`src/rtl/data_mem_access_unit.sv`:
```
// Byte/half/word load-store responder for a word-addressed valid/ready bus; build option MISALIGNED_SPLIT_EN.
// Latency: BUSYWAIT high 2 cycles aligned, 3 when split, +1 per MEM_READY=0 cycle.
// Backpressure: bus request held stable until MEM_READY; BUSYWAIT stalls the pipeline meanwhile.
module data_mem_access_unit #(
  parameter int ADDR_WIDTH = 32
) (
  input  logic                  CLK,
  input  logic                  RESET_N,
  input  logic [3:0]            READ_WRITE,
  input  logic [ADDR_WIDTH-1:0] ADDRESS,
  input  logic [31:0]           WRITE_DATA,
  output logic [31:0]           READ_DATA,
  output logic                  BUSYWAIT,
  output logic                  MISALIGN_FAULT,
  output logic                  MEM_REQ,
  output logic                  MEM_WE,
  output logic [ADDR_WIDTH-3:0] MEM_ADDR,
  output logic [3:0]            MEM_BE,
  output logic [31:0]           MEM_WDATA,
  input  logic                  MEM_READY,
  input  logic [31:0]           MEM_RDATA
);
  typedef enum logic [1:0] {IDLE, REQ1, REQ2, DONE} state_t;
  state_t state, state_nxt;

  logic [2:0]            code_q;
  logic [ADDR_WIDTH-1:0] addr_q;
  logic [31:0]           wdata_q;
  logic [31:0]           rdata0_q;
  logic                  fault_q;

  function automatic logic [2:0] size_of(input logic [2:0] c);
    case (c)
      3'b000, 3'b100, 3'b011: size_of = 3'd1;
      3'b001, 3'b101, 3'b110: size_of = 3'd2;
      default:                size_of = 3'd4;
    endcase
  endfunction

  function automatic logic is_store(input logic [2:0] c);
    is_store = (c == 3'b011) || (c == 3'b110) || (c == 3'b111);
  endfunction

  logic in_fault;
  logic in_store;
  assign in_store = is_store(READ_WRITE[2:0]);
`ifdef MISALIGNED_SPLIT_EN
  assign in_fault = 1'b0;
`else
  logic [2:0] in_size;
  assign in_size  = size_of(READ_WRITE[2:0]);
  assign in_fault = ((in_size == 3'd2) && ADDRESS[0]) ||
                    ((in_size == 3'd4) && (ADDRESS[1:0] != 2'b00));
`endif

  logic [2:0]            size_q;
  logic                  store_q;
  logic                  sgn_q;
  logic [1:0]            off;
  logic [4:0]            sh_amt;
  logic [6:0]            lane_base;
  logic [6:0]            lanes;
  logic                  split;
  logic [63:0]           wshift;
  logic [ADDR_WIDTH-3:0] word_q;

  assign size_q  = size_of(code_q);
  assign store_q = is_store(code_q);
  assign sgn_q   = (code_q == 3'b000) || (code_q == 3'b001);
  assign off     = addr_q[1:0];
  assign sh_amt  = {off, 3'b000};
  assign split   = (({1'b0, off} + size_q) > 3'd4);
  assign wshift  = {32'b0, wdata_q} << sh_amt;
  assign word_q  = addr_q[ADDR_WIDTH-1:2];

  always_comb begin
    case (size_q)
      3'd1:    lane_base = 7'b0000001;
      3'd2:    lane_base = 7'b0000011;
      default: lane_base = 7'b0001111;
    endcase
    lanes = lane_base << off;
  end

  // Load result assembled from the beat arriving now plus the first beat of a split
  logic [63:0] rd64;
  logic [31:0] rsh;
  logic [31:0] load_val;
  always_comb begin
    rd64 = (state == REQ2) ? {MEM_RDATA, rdata0_q} : {32'b0, MEM_RDATA};
    rsh  = 32'(rd64 >> sh_amt);
    case (size_q)
      3'd1:    load_val = sgn_q ? {{24{rsh[7]}}, rsh[7:0]}   : {24'b0, rsh[7:0]};
      3'd2:    load_val = sgn_q ? {{16{rsh[15]}}, rsh[15:0]} : {16'b0, rsh[15:0]};
      default: load_val = rsh;
    endcase
  end

  always_ff @(posedge CLK) begin
    if (!RESET_N) state <= IDLE;
    else          state <= state_nxt;
  end

  always_comb begin
    state_nxt      = state;
    BUSYWAIT       = 1'b0;
    MISALIGN_FAULT = 1'b0;
    MEM_REQ        = 1'b0;
    MEM_WE         = 1'b0;
    MEM_ADDR       = '0;
    MEM_BE         = '0;
    MEM_WDATA      = '0;
    case (state)
      IDLE: begin
        BUSYWAIT = READ_WRITE[3];
        if (READ_WRITE[3]) state_nxt = in_fault ? DONE : REQ1;
      end
      REQ1: begin
        BUSYWAIT  = 1'b1;
        MEM_REQ   = 1'b1;
        MEM_WE    = store_q;
        MEM_ADDR  = word_q;
        MEM_BE    = lanes[3:0];
        MEM_WDATA = wshift[31:0];
        if (MEM_READY) state_nxt = split ? REQ2 : DONE;
      end
      REQ2: begin
        BUSYWAIT  = 1'b1;
        MEM_REQ   = 1'b1;
        MEM_WE    = store_q;
        MEM_ADDR  = word_q + {{(ADDR_WIDTH-3){1'b0}}, 1'b1};
        MEM_BE    = {1'b0, lanes[6:4]};
        MEM_WDATA = wshift[63:32];
        if (MEM_READY) state_nxt = DONE;
      end
      default: begin
        MISALIGN_FAULT = fault_q;
        state_nxt      = IDLE;
      end
    endcase
    if (!RESET_N) BUSYWAIT = 1'b0;
  end

  // READ_DATA is written on the edge entering DONE so it is valid during DONE
  always_ff @(posedge CLK) begin
    if (!RESET_N) begin
      code_q    <= '0;
      addr_q    <= '0;
      wdata_q   <= '0;
      rdata0_q  <= '0;
      fault_q   <= 1'b0;
      READ_DATA <= '0;
    end else begin
      case (state)
        IDLE: if (READ_WRITE[3]) begin
          code_q  <= READ_WRITE[2:0];
          addr_q  <= ADDRESS;
          wdata_q <= WRITE_DATA;
          fault_q <= in_fault;
          if (in_fault && !in_store) READ_DATA <= '0;
        end
        REQ1: if (MEM_READY) begin
          rdata0_q <= MEM_RDATA;
          if (!split && !store_q) READ_DATA <= load_val;
        end
        REQ2: if (MEM_READY && !store_q) READ_DATA <= load_val;
        default: ;
      endcase
    end
  end
endmodule

```
`config.mk`:
```
export PLATFORM = asap7
export DESIGN_NAME = data_mem_access_unit
export DESIGN_NICKNAME = d
export VERILOG_FILES = /design/src/rtl/data_mem_access_unit.sv
export SDC_FILE = /design/constraint.sdc
export NUM_CORES = 1
export LEC_CHECK = 0
export BUFFER_PORTS_ARGS = -buffer_cell BUFx3_ASAP7_75t_R
export CORE_MARGIN = 1.5
export CORE_UTILIZATION = 53
export CORNER = BC
export DETAILED_ROUTE_END_ITERATION = 10
export HOLD_SLACK_MARGIN = 5.0
export PLACE_DENSITY_LB_ADDON = 0.08
export SYNTH_ARGS = -nofsm -noshare
export SYNTH_HDL_FRONTEND = slang
export SYNTH_SLANG_ARGS = --single-unit
```
`constraint.sdc`:
```
# times in ps, capacitances in fF
create_clock -name CLK -period 471 [get_ports CLK]
set_input_delay 47.1 -clock CLK [delete_from_list [all_inputs] [get_ports CLK]]
set_output_delay 47.1 -clock CLK [all_outputs]
set_load 0.5 [all_outputs]
```
==> results of run 1 <==
## through the flow
stage / setup WS [ps] / instances
4_1_cts: 76.6 / 1408
6_report: 72.7 / 1423
2_1_floorplan: 186 / 1087
5_1_grt: 63.5 / 1423
3_5_place_dp: 144 / 1308
3_3_place_gp: 146 / 1308
## cells by family (layout without fill, tap and decap cells)
group | Yosys count | in the layout | synth area share (%)
simple gates | 300 | 300 | 21.0
flops | 134 | 134 | 30.4
compound gates | 426 | 426 | 36.6
xor+xnor | 17 | 17 | 2.12
buf+inv | 210 | 432 | 9.81
## worst paths after layout
kind	from	cells past startpoint	slack, ps	to
max reg2reg	state[0]	6	136	READ_DATA[27]
max	addr_q[1]	7	73	MEM_WDATA[21]
min reg2reg	READ_DATA[15]	2	47	READ_DATA[15]
min	MEM_RDATA[9]	2	8	rdata0_q[9]
## cells in the final DEF, fill, tap and decap left out, drive strengths merged
| master | instances |
|---|---|
| AO22 | 1 |
| AOI221 | 1 |
| AO31 | 3 |
| BUF | 324 |
| AO33 | 5 |
| OA21 | 45 |
| OA33 | 1 |
| OR5 | 8 |
| OAI22 | 2 |
| AND4 | 7 |
| INV | 108 |
| OR4 | 14 |
| OA31 | 3 |
| NOR3 | 1 |
| OA211 | 151 |
| NOR2 | 4 |
| AOI21 | 3 |
| OR3 | 54 |
| OR2 | 9 |
| OAI21 | 14 |
| AO221 | 18 |
| AOI211 | 1 |
| XNOR2 | 2 |
| NAND2 | 89 |
| XOR2 | 15 |
| DFFHQN | 134 |
| AND2 | 78 |
| AO32 | 34 |
| OA222 | 8 |
| AND3 | 36 |
| AO21 | 136 |
## worst max-delay path, cell delays in order, from the launching register on
cell and delay (ps):
DFFHQNx1 86, INVx1 44, BUFx3 42, AND2x2 32, NAND2x1 28, OA222x2 31, INVx1 6, BUFx3 12
## layout make-up
| type | instances | area [sq um] |
|---|---|---|
| clock buffers | 23 | 5.31 |
| clock inverters | 7 | 0.612 |
| fillers | 1347 | 84.4 |
| inverters | 101 | 4.45 |
| multi-input cells | 743 | 76.9 |
| flip-flops and latches | 134 | 39.1 |
| well taps | 114 | 3.32 |
| repair buffers | 301 | 25.2 |
## synth_stat cells (4+ instances only)
cell type / number
AND2x2: 77
AND3x1: 35
AND4x1: 7
AO21x1: 136
AO221x1: 18
AO32x1: 34
AO33x2: 5
BUFx2: 104
DFFHQNx1: 134
INVx1: 99
NAND2x1: 89
NOR2x1: 4
OA211x2: 151
OA21x2: 45
OA222x2: 8
OAI21x1: 14
OR2x2: 9
OR3x1: 53
OR4x1: 10
OR4x2: 4
OR5x1: 7
XOR2x2: 15
## power by group through the flow
stage          clock, mW  combinational [mW]  sequential, mW
2_1_floorplan          0               0.421           0.540
3_3_place_gp           0               0.505           0.554
3_5_place_dp           0               0.506           0.554
4_1_cts            0.526               0.521           0.542
5_1_grt            0.540               0.547           0.544
6_report           0.523               0.527           0.542
## sequential cells by signal, summed over array words and instances (netlist names)
signal,cells
READ_DATA,32
addr_q,32
state,2
wdata_q,32
fault_q,1
code_q,3
rdata0_q,32
## routing by layer
layer,wire [um],share of wire (%),vias up,global-route usage (%)
M3,1750,48,924,24.5
M5,175,4.8,0,3.97
M7,0,0,-,0
M1,-,-,4374,-
M4,465,13,168,4.58
M6,0,0,0,0
M2,1240,34,6187,26.4
==> run_results.csv, run 1 <==
group,metric,value,unit
sta,max_freq,2510,MHz
yosys,synth_top_cell_by_area,"DFFHQNx1",
critical_path,cp-end-kind,"output port",
min_path,hold_class,"in2reg",
finish,fin_area,155,sq um
cts,postCtsHoldBufs,70,
yosys,synthFlopType,"DFFHQNx1",
power_and_ir_drop,combPwrFrac,33.1,%
sta,slew-limit-headroom,29.2,%
floorplanning,row_count,57,
sta,final.setup_skew,3.82,ps
sta,fin_crit,398,ps
sta,setup_viol,0,
yosys,netlist.area_leader.share,30.4,%
power_and_ir_drop,pwr-share-clk,32.9,%
run,cap_violations,0,
power_and_ir_drop,seq_power_share,34.0,%
floorplanning,die_w,18.6,um
critical_path,critPathKind,"reg2out",
sta,finalCritPeriodShare,84.6,%
detailed_routing,drt_iter0_markers,359,
floorplanning,coreArea,239,sq um
placed_design,place_area,143,sq um
detailed_routing,num_vias,11653,
detailed_routing,wl_per_cell,2.55,um
global_route,grt_pass1_wl,5.44,mm
critical_path,worstPathArrival,351,ps
floorplanning,die_area,345,sq um
yosys,syn_area_per_cell,0.118,sq um
yosys,ys_top_cells_by_area,"DFFHQNx1 (30%), OA211x2 (14%), AO21x1 (9.3%)",
detailed_routing,drc,0,
power_and_ir_drop,switchingPower,480,uW
power_and_ir_drop,power.density,10300,nW/um^2
yosys,syn_inst,1087,
placed_design,dp_hpwl,2.51,mm
placed_design,place_congestion,0.578,
sta,tns,0,ps
sta,tightestPinTransition,227,ps
detailed_routing,avgViaCountPerCell,8.19,
placed_design,port_buffers,204,
yosys,syn-cell-area,129,sq um
global_route,track_usage,12.2,%
global_route,grt_max_degree,121,
floorplanning,io_pins,205,
finish,antenna_cells,0,
cts,cts_root_buf,"BUFx4",
yosys,async_flop_share,0,%
detailed_routing,routed_wl,3.63,mm
outcome,status,"complete, no violations",
global_route,grt_overflow,0,
cts,cts.sinks,134,
finish,area_growth_syn_to_layout,20.5,%
finish,utilization,64.7,%
sta,fin_hold_ws,7.87,ps
cts,clockBufferDepth,2,
yosys,syn_nets,1190,
floorplanning,start_util,53.7,%
power_and_ir_drop,power.leakage,105,nW
cts,clk_latency,63,ps
power_and_ir_drop,totalPowerFinal,1.59,mW
sta,rsz0062_at_grt,"no",
detailed_routing,first_pass_iters,4,
sta,slew_violations,0,
yosys,synth_cell_types,40,
critical_path,critPathLaunchType,"flop",
sta,hold_violations,0,
cts,postCtsSetupBuffers,0,
yosys,yosys_warnings,1,
cts,cts_max_level,4,
critical_path,critical_path_required,424,ps
finish,drive_gt1_share,50.6,%
power_and_ir_drop,swShare,30.1,%
finish,nets,1401,
global_route,grt_pass1_vias,10188,
cts,clkTransAtPathRegs,12,ps
power_and_ir_drop,intPower,1.11,mW
detailed_routing,ant_nets,0,
power_and_ir_drop,vdd_drop_max,3040,uV
cts,cts-resized-gates,0,
cts,numCtsBuffers,17,
floorplanning,die_y,18.6,um
critical_path,critPathMaxFanout,31,
yosys,ys_seq_area_share,30.4,%
yosys,ys_ff_latch,134,
cts,tritoncts,"done",
Power figures use the tool's default switching activity.
==> run 2, diff against run 1 <==
- clock period: 471 -> 370 ps (I/O delays scaled with it)
==> run 2 against run 1 <==
Against the previous run: non-clock buffer count is 86 higher; critical path depth did not move; cell area grew 4.5%; clock skew down 0.52 ps; clock power is 30% higher; utilization up 2.9 points; first-iteration DRC count down 6.4%; largest cell class unchanged; largest power group is now combinational logic.
==> run_results.csv, run 2 (synthesis results as in run 1) <==
group,metric,value,unit
floorplanning,row_count,57,
cts,numCtsBuffers,17,
global_route,grt_pass1_wl,5.69,mm
sta,finalCritPeriodShare,97.7,%
global_route,grt_overflow,0,
floorplanning,die_y,18.6,um
power_and_ir_drop,totalPowerFinal,2.07,mW
power_and_ir_drop,power.leakage,109,nW
critical_path,cp-end-kind,"output port",
min_path,hold_class,"in2reg",
sta,setup_viol,0,
global_route,grt_max_degree,87,
cts,clk_latency,62,ps
sta,slew-limit-headroom,52.4,%
floorplanning,io_pins,205,
finish,drive_gt1_share,53.9,%
detailed_routing,wl_m2,1.29,mm
critical_path,critPathMaxFanout,7,
power_and_ir_drop,power.density,12800,nW/um^2
finish,mostFrequentLayoutCell,"BUFx3",
critical_path,critPathLaunchType,"flop",
global_route,grt_pass1_vias,10862,
placed_design,place_congestion,0.596,
detailed_routing,drc,0,
floorplanning,start_util,53.7,%
sta,tns,0,ps
finish,antenna_cells,0,
power_and_ir_drop,vdd_drop_max,4740,uV
finish,area_growth_syn_to_layout,26.0,%
outcome,status,"complete, no violations",
critical_path,critical_path_required,333,ps
cts,clkTransAtPathRegs,13,ps
sta,hold_violations,0,
finish,final_cell_mix,"BUFx3 (223), BUFx2 (163), OA211x2 (151), AO21x1 (136), DFFHQNx1 (132)",
sta,slew_violations,0,
floorplanning,die_area,345,sq um
placed_design,dp_hpwl,2.59,mm
sta,fin_crit,362,ps
cts,clockBufferDepth,2,
run,cap_violations,0,
cts,cts_root_buf,"BUFx4",
floorplanning,coreArea,239,sq um
detailed_routing,first_pass_iters,4,
detailed_routing,drt_iter0_markers,336,
placed_design,placed_cells,1316,
detailed_routing,wl_m4,418,um
placed_design,port_buffers,204,
sta,tightestPinTransition,152,ps
sta,max_freq,2770,MHz
detailed_routing,dr_wl_m3,1.88,mm
detailed_routing,avgViaCountPerCell,7.98,
cts,cts.sinks,134,
detailed_routing,wl_per_cell,2.48,um
critical_path,critPathKind,"reg2out",
cts,tritoncts,"done",
finish,stdcell_count,1511,
floorplanning,die_w,18.6,um
detailed_routing,ant_nets,0,
finish,fill_cells,1306,
cts,cts_max_level,4,
critical_path,worstPathArrival,325,ps
finish,nets,1487,
detailed_routing,num_vias,12060,
detailed_routing,top_layer,"M5",
finish,utilization,67.6,%
global_route,track_usage,12.7,%
detailed_routing,routed_wl,3.75,mm
sta,final.setup_skew,3.30,ps
## run 2: path summary, 6_finish.rpt
path	start	endpoint	depth (start not counted)	slack (ps)
max	addr_q[4]	MEM_ADDR[19]	7	8
min	MEM_RDATA[25]	rdata0_q[25]	3	8
max reg2reg	state[1]	READ_DATA[28]	7	77
min reg2reg	READ_DATA[14]	READ_DATA[14]	2	47
## run 2: cell type report
class / count / area (sq um) / area share (%)
multi-input combinational: 743 / 77.0 / 47.6
clock inverter: 5 / 0.685 / 0.423
sequential: 134 / 39.1 / 24.2
timing repair buffer: 387 / 31.6 / 19.5
tap: 114 / 3.32 / 2.05
clock buffer: 27 / 5.64 / 3.49
inverter: 101 / 4.48 / 2.76
## run 2: timing repair
item                                    in CTS  in global routing
gates resized for setup                      1                  5
hold buffers                               151                 10
endpoints found under the setup margin       1                 24
endpoints found under the hold margin       99                 10
setup buffers                                0                  2
pin swaps                                    0                  1
## run 2: where the power goes
part	switching (mW)	total, mW	internal, mW
clock network	0.246	0.681	0.434
logic	0.318	0.698	0.379
registers	0.0554	0.688	0.632
## run 2: metrics by stage
stage          setup WS [ps]  area, sq um  hold WS (ps)
2_1_floorplan           94.9          129          45.1
3_3_place_gp            67.7          143          46.4
3_5_place_dp            63.7          143          47.0
4_1_cts                 1.60          161          5.05
5_1_grt              -0.0525          162          5.14
6_report                8.43          162          8.19
## run 2: layer usage
layer  track usage, %  vias up
M7                  0        -
M6                  0        0
M5               3.78        0
M4               3.74      161
M3               26.3      922
M2               27.7     6429
M1                  -     4548
## run 2: worst max-delay path: stages, from the launching register on
cell      delay (ps)
DFFHQNx2          50
OR4x1             33
OR5x2             50
OR3x2             35
OR5x1             39
XOR2x2            29
AND2x4            13
BUFx3             11
==> run 3, diff against run 2 <==
- CAP_MARGIN: unset -> 10
- CORE_MARGIN: 1.5 -> 1
- CORE_UTILIZATION: 53 -> 57
==> run 3 against run 2 <==
Against the previous run: hold slack got worse by 0.51 ps; critical path depth fell by 1; clock-buffer cell count fell by 7; wire length fell by 3.8%; clock skew rose by 0.080 ps; final cell count fell by 0.13%; largest power group unchanged; total power fell by 2.8%; worst setup slack got worse by 6.8 ps; combinational power barely moved; utilization rose by 5.3 points; cell area rose by 0.13%; first-iteration DRC count fell by 1.8%.
==> run_results.csv, run 3 (synthesis results as in run 1) <==
group,metric,value,unit
detailed_routing,avgViaCountPerCell,8.03,
detailed_routing,ant_nets,0,
global_route,grt_max_degree,85,
outcome,status,"complete, no violations",
critical_path,worstPathArrival,331,ps
sta,fin_crit,368,ps
cts,cts_root_buf,"BUFx4",
finish,area_growth_syn_to_layout,26.1,%
critical_path,cp-end-kind,"output port",
sta,slew_violations,0,
cts,tritoncts,"done",
cts,numCtsBuffers,17,
placed_design,place_area,143,sq um
power_and_ir_drop,totalPowerFinal,2.01,mW
detailed_routing,wl_per_cell,2.39,um
run,cap_violations,0,
min_path,hold_class,"in2reg",
finish,final_cell_mix,"BUFx3 (219), BUFx2 (166), OA211x2 (151), AO21x1 (136), DFFHQNx1 (132)",
critical_path,slowest_stage,"DFFHQNx2",
detailed_routing,num_vias,12116,
finish,stdcell_count,1509,
sta,hold_violations,0,
finish,mostFrequentLayoutCell,"BUFx3",
global_route,track_usage,14.7,%
power_and_ir_drop,power.leakage,108,nW
global_route,grt_overflow,0,
detailed_routing,routed_wl,3.61,mm
finish,drive_gt1_share,53.9,%
sta,max_freq,2720,MHz
finish,fill_cells,1198,
floorplanning,io_pins,205,
finish,fin_area,162,sq um
placed_design,dp_hpwl,2.38,mm
sta,rsz0062_at_grt,"no",
cts,clockBufferDepth,2,
sta,setup_slack,1.68,ps
critical_path,critPathKind,"reg2out",
sta,tns,0,ps
cts,clk_latency,61,ps
critical_path,critPathMaxFanout,38,
sta,setup_viol,0,
finish,antenna_cells,0,
sta,final.setup_skew,3.38,ps
global_route,grt_pass1_wl,5.48,mm
placed_design,place_congestion,0.583,
detailed_routing,drt_iter0_markers,330,
detailed_routing,first_pass_iters,5,
cts,clkTransAtPathRegs,12,ps
sta,finalCritPeriodShare,99.5,%
power_and_ir_drop,power.density,12400,nW/um^2
critical_path,critical_path.top_delay_family,"buffers and inverters",
finish,nets,1489,
floorplanning,coreArea,222,sq um
cts,cts_max_level,4,
cts,cts.sinks,134,
sta,tightestPinTransition,151,ps
placed_design,placed_cells,1308,
floorplanning,die_area,290,sq um
floorplanning,die_y,17.0,um
critical_path,critical_path_required,333,ps
floorplanning,start_util,57.9,%
global_route,grt_pass1_vias,10905,
placed_design,dp_slack,62.4,ps
floorplanning,row_count,55,
critical_path,critPathLaunchType,"flop",
floorplanning,die_w,17.0,um
detailed_routing,drc,0,
sta,slew-limit-headroom,52.7,%
placed_design,port_buffers,204,
critical_path,path_cells,"INVx2 > BUFx6f > NAND2x1 > OA222x2 > INVx1 > BUFx3",
power_and_ir_drop,vdd_drop_max,4590,uV
critical_path,worst-path-buf-inv,4,
critical_path,max_stage_delay,72,ps
run 3: where the power goes:
group	internal (mW)	switching [mW]	leakage, nW
Combinational	0.380	0.319	81.5
Sequential	0.632	0.0550	21.9
Clock	0.353	0.270	5.12
run 3: final cells by class:
cell class	instances	area, sq um	share of cell area [%]
repair buffers	389	31.8	19.6
inverters	101	4.46	2.75
clock buffers	20	4.27	2.64
flip-flops and latches	134	39.1	24.1
well taps	110	3.21	1.98
clock inverters	12	2.30	1.42
multi-input cells	743	76.9	47.4
run 3: tightest hold or removal path, stage by stage:
cell,delay (ps)
BUFx2,11
BUFx3,12
OA211x2,21
run 3: per-stage QoR:
step | hold slack, ps | utilization (%)
after CTS | 5.03 | 72.5
after floorplan | 45.1 | -
after global placement | 46.5 | 64.4
final | 7.68 | 73.0
after global routing | 4.77 | 73.0
after detailed placement | 46.9 | 64.4
run 3: timing repair:
action	4_1_cts	5_1_grt
setup buffers	0	3
gates resized for setup	0	2
hold endpoints to repair	99	11
hold buffers	155	11
endpoints found under the setup margin	0	11
run 3: final timing paths:
| check | from | cells after the start | end | slack (ps) |
|---|---|---|---|---|
| setup / recovery | addr_q[0] | 6 | MEM_WDATA[20] | 2 |
| hold / removal | WRITE_DATA[23] | 3 | wdata_q[23] | 8 |
| setup reg to reg | state[1] | 6 | READ_DATA[24] | 63 |
| hold reg to reg | READ_DATA[14] | 2 | READ_DATA[14] | 47 |
run 3: routing by layer:
metal  share of wire, %  wire (um)  global-route usage, %
M2                   33       1190                   32.4
M3                   50       1820                   31.0
M4                   13        462                   4.10
M5                  4.0        143                   4.27
M6                    0          0                      0
M7                    0          0                      0
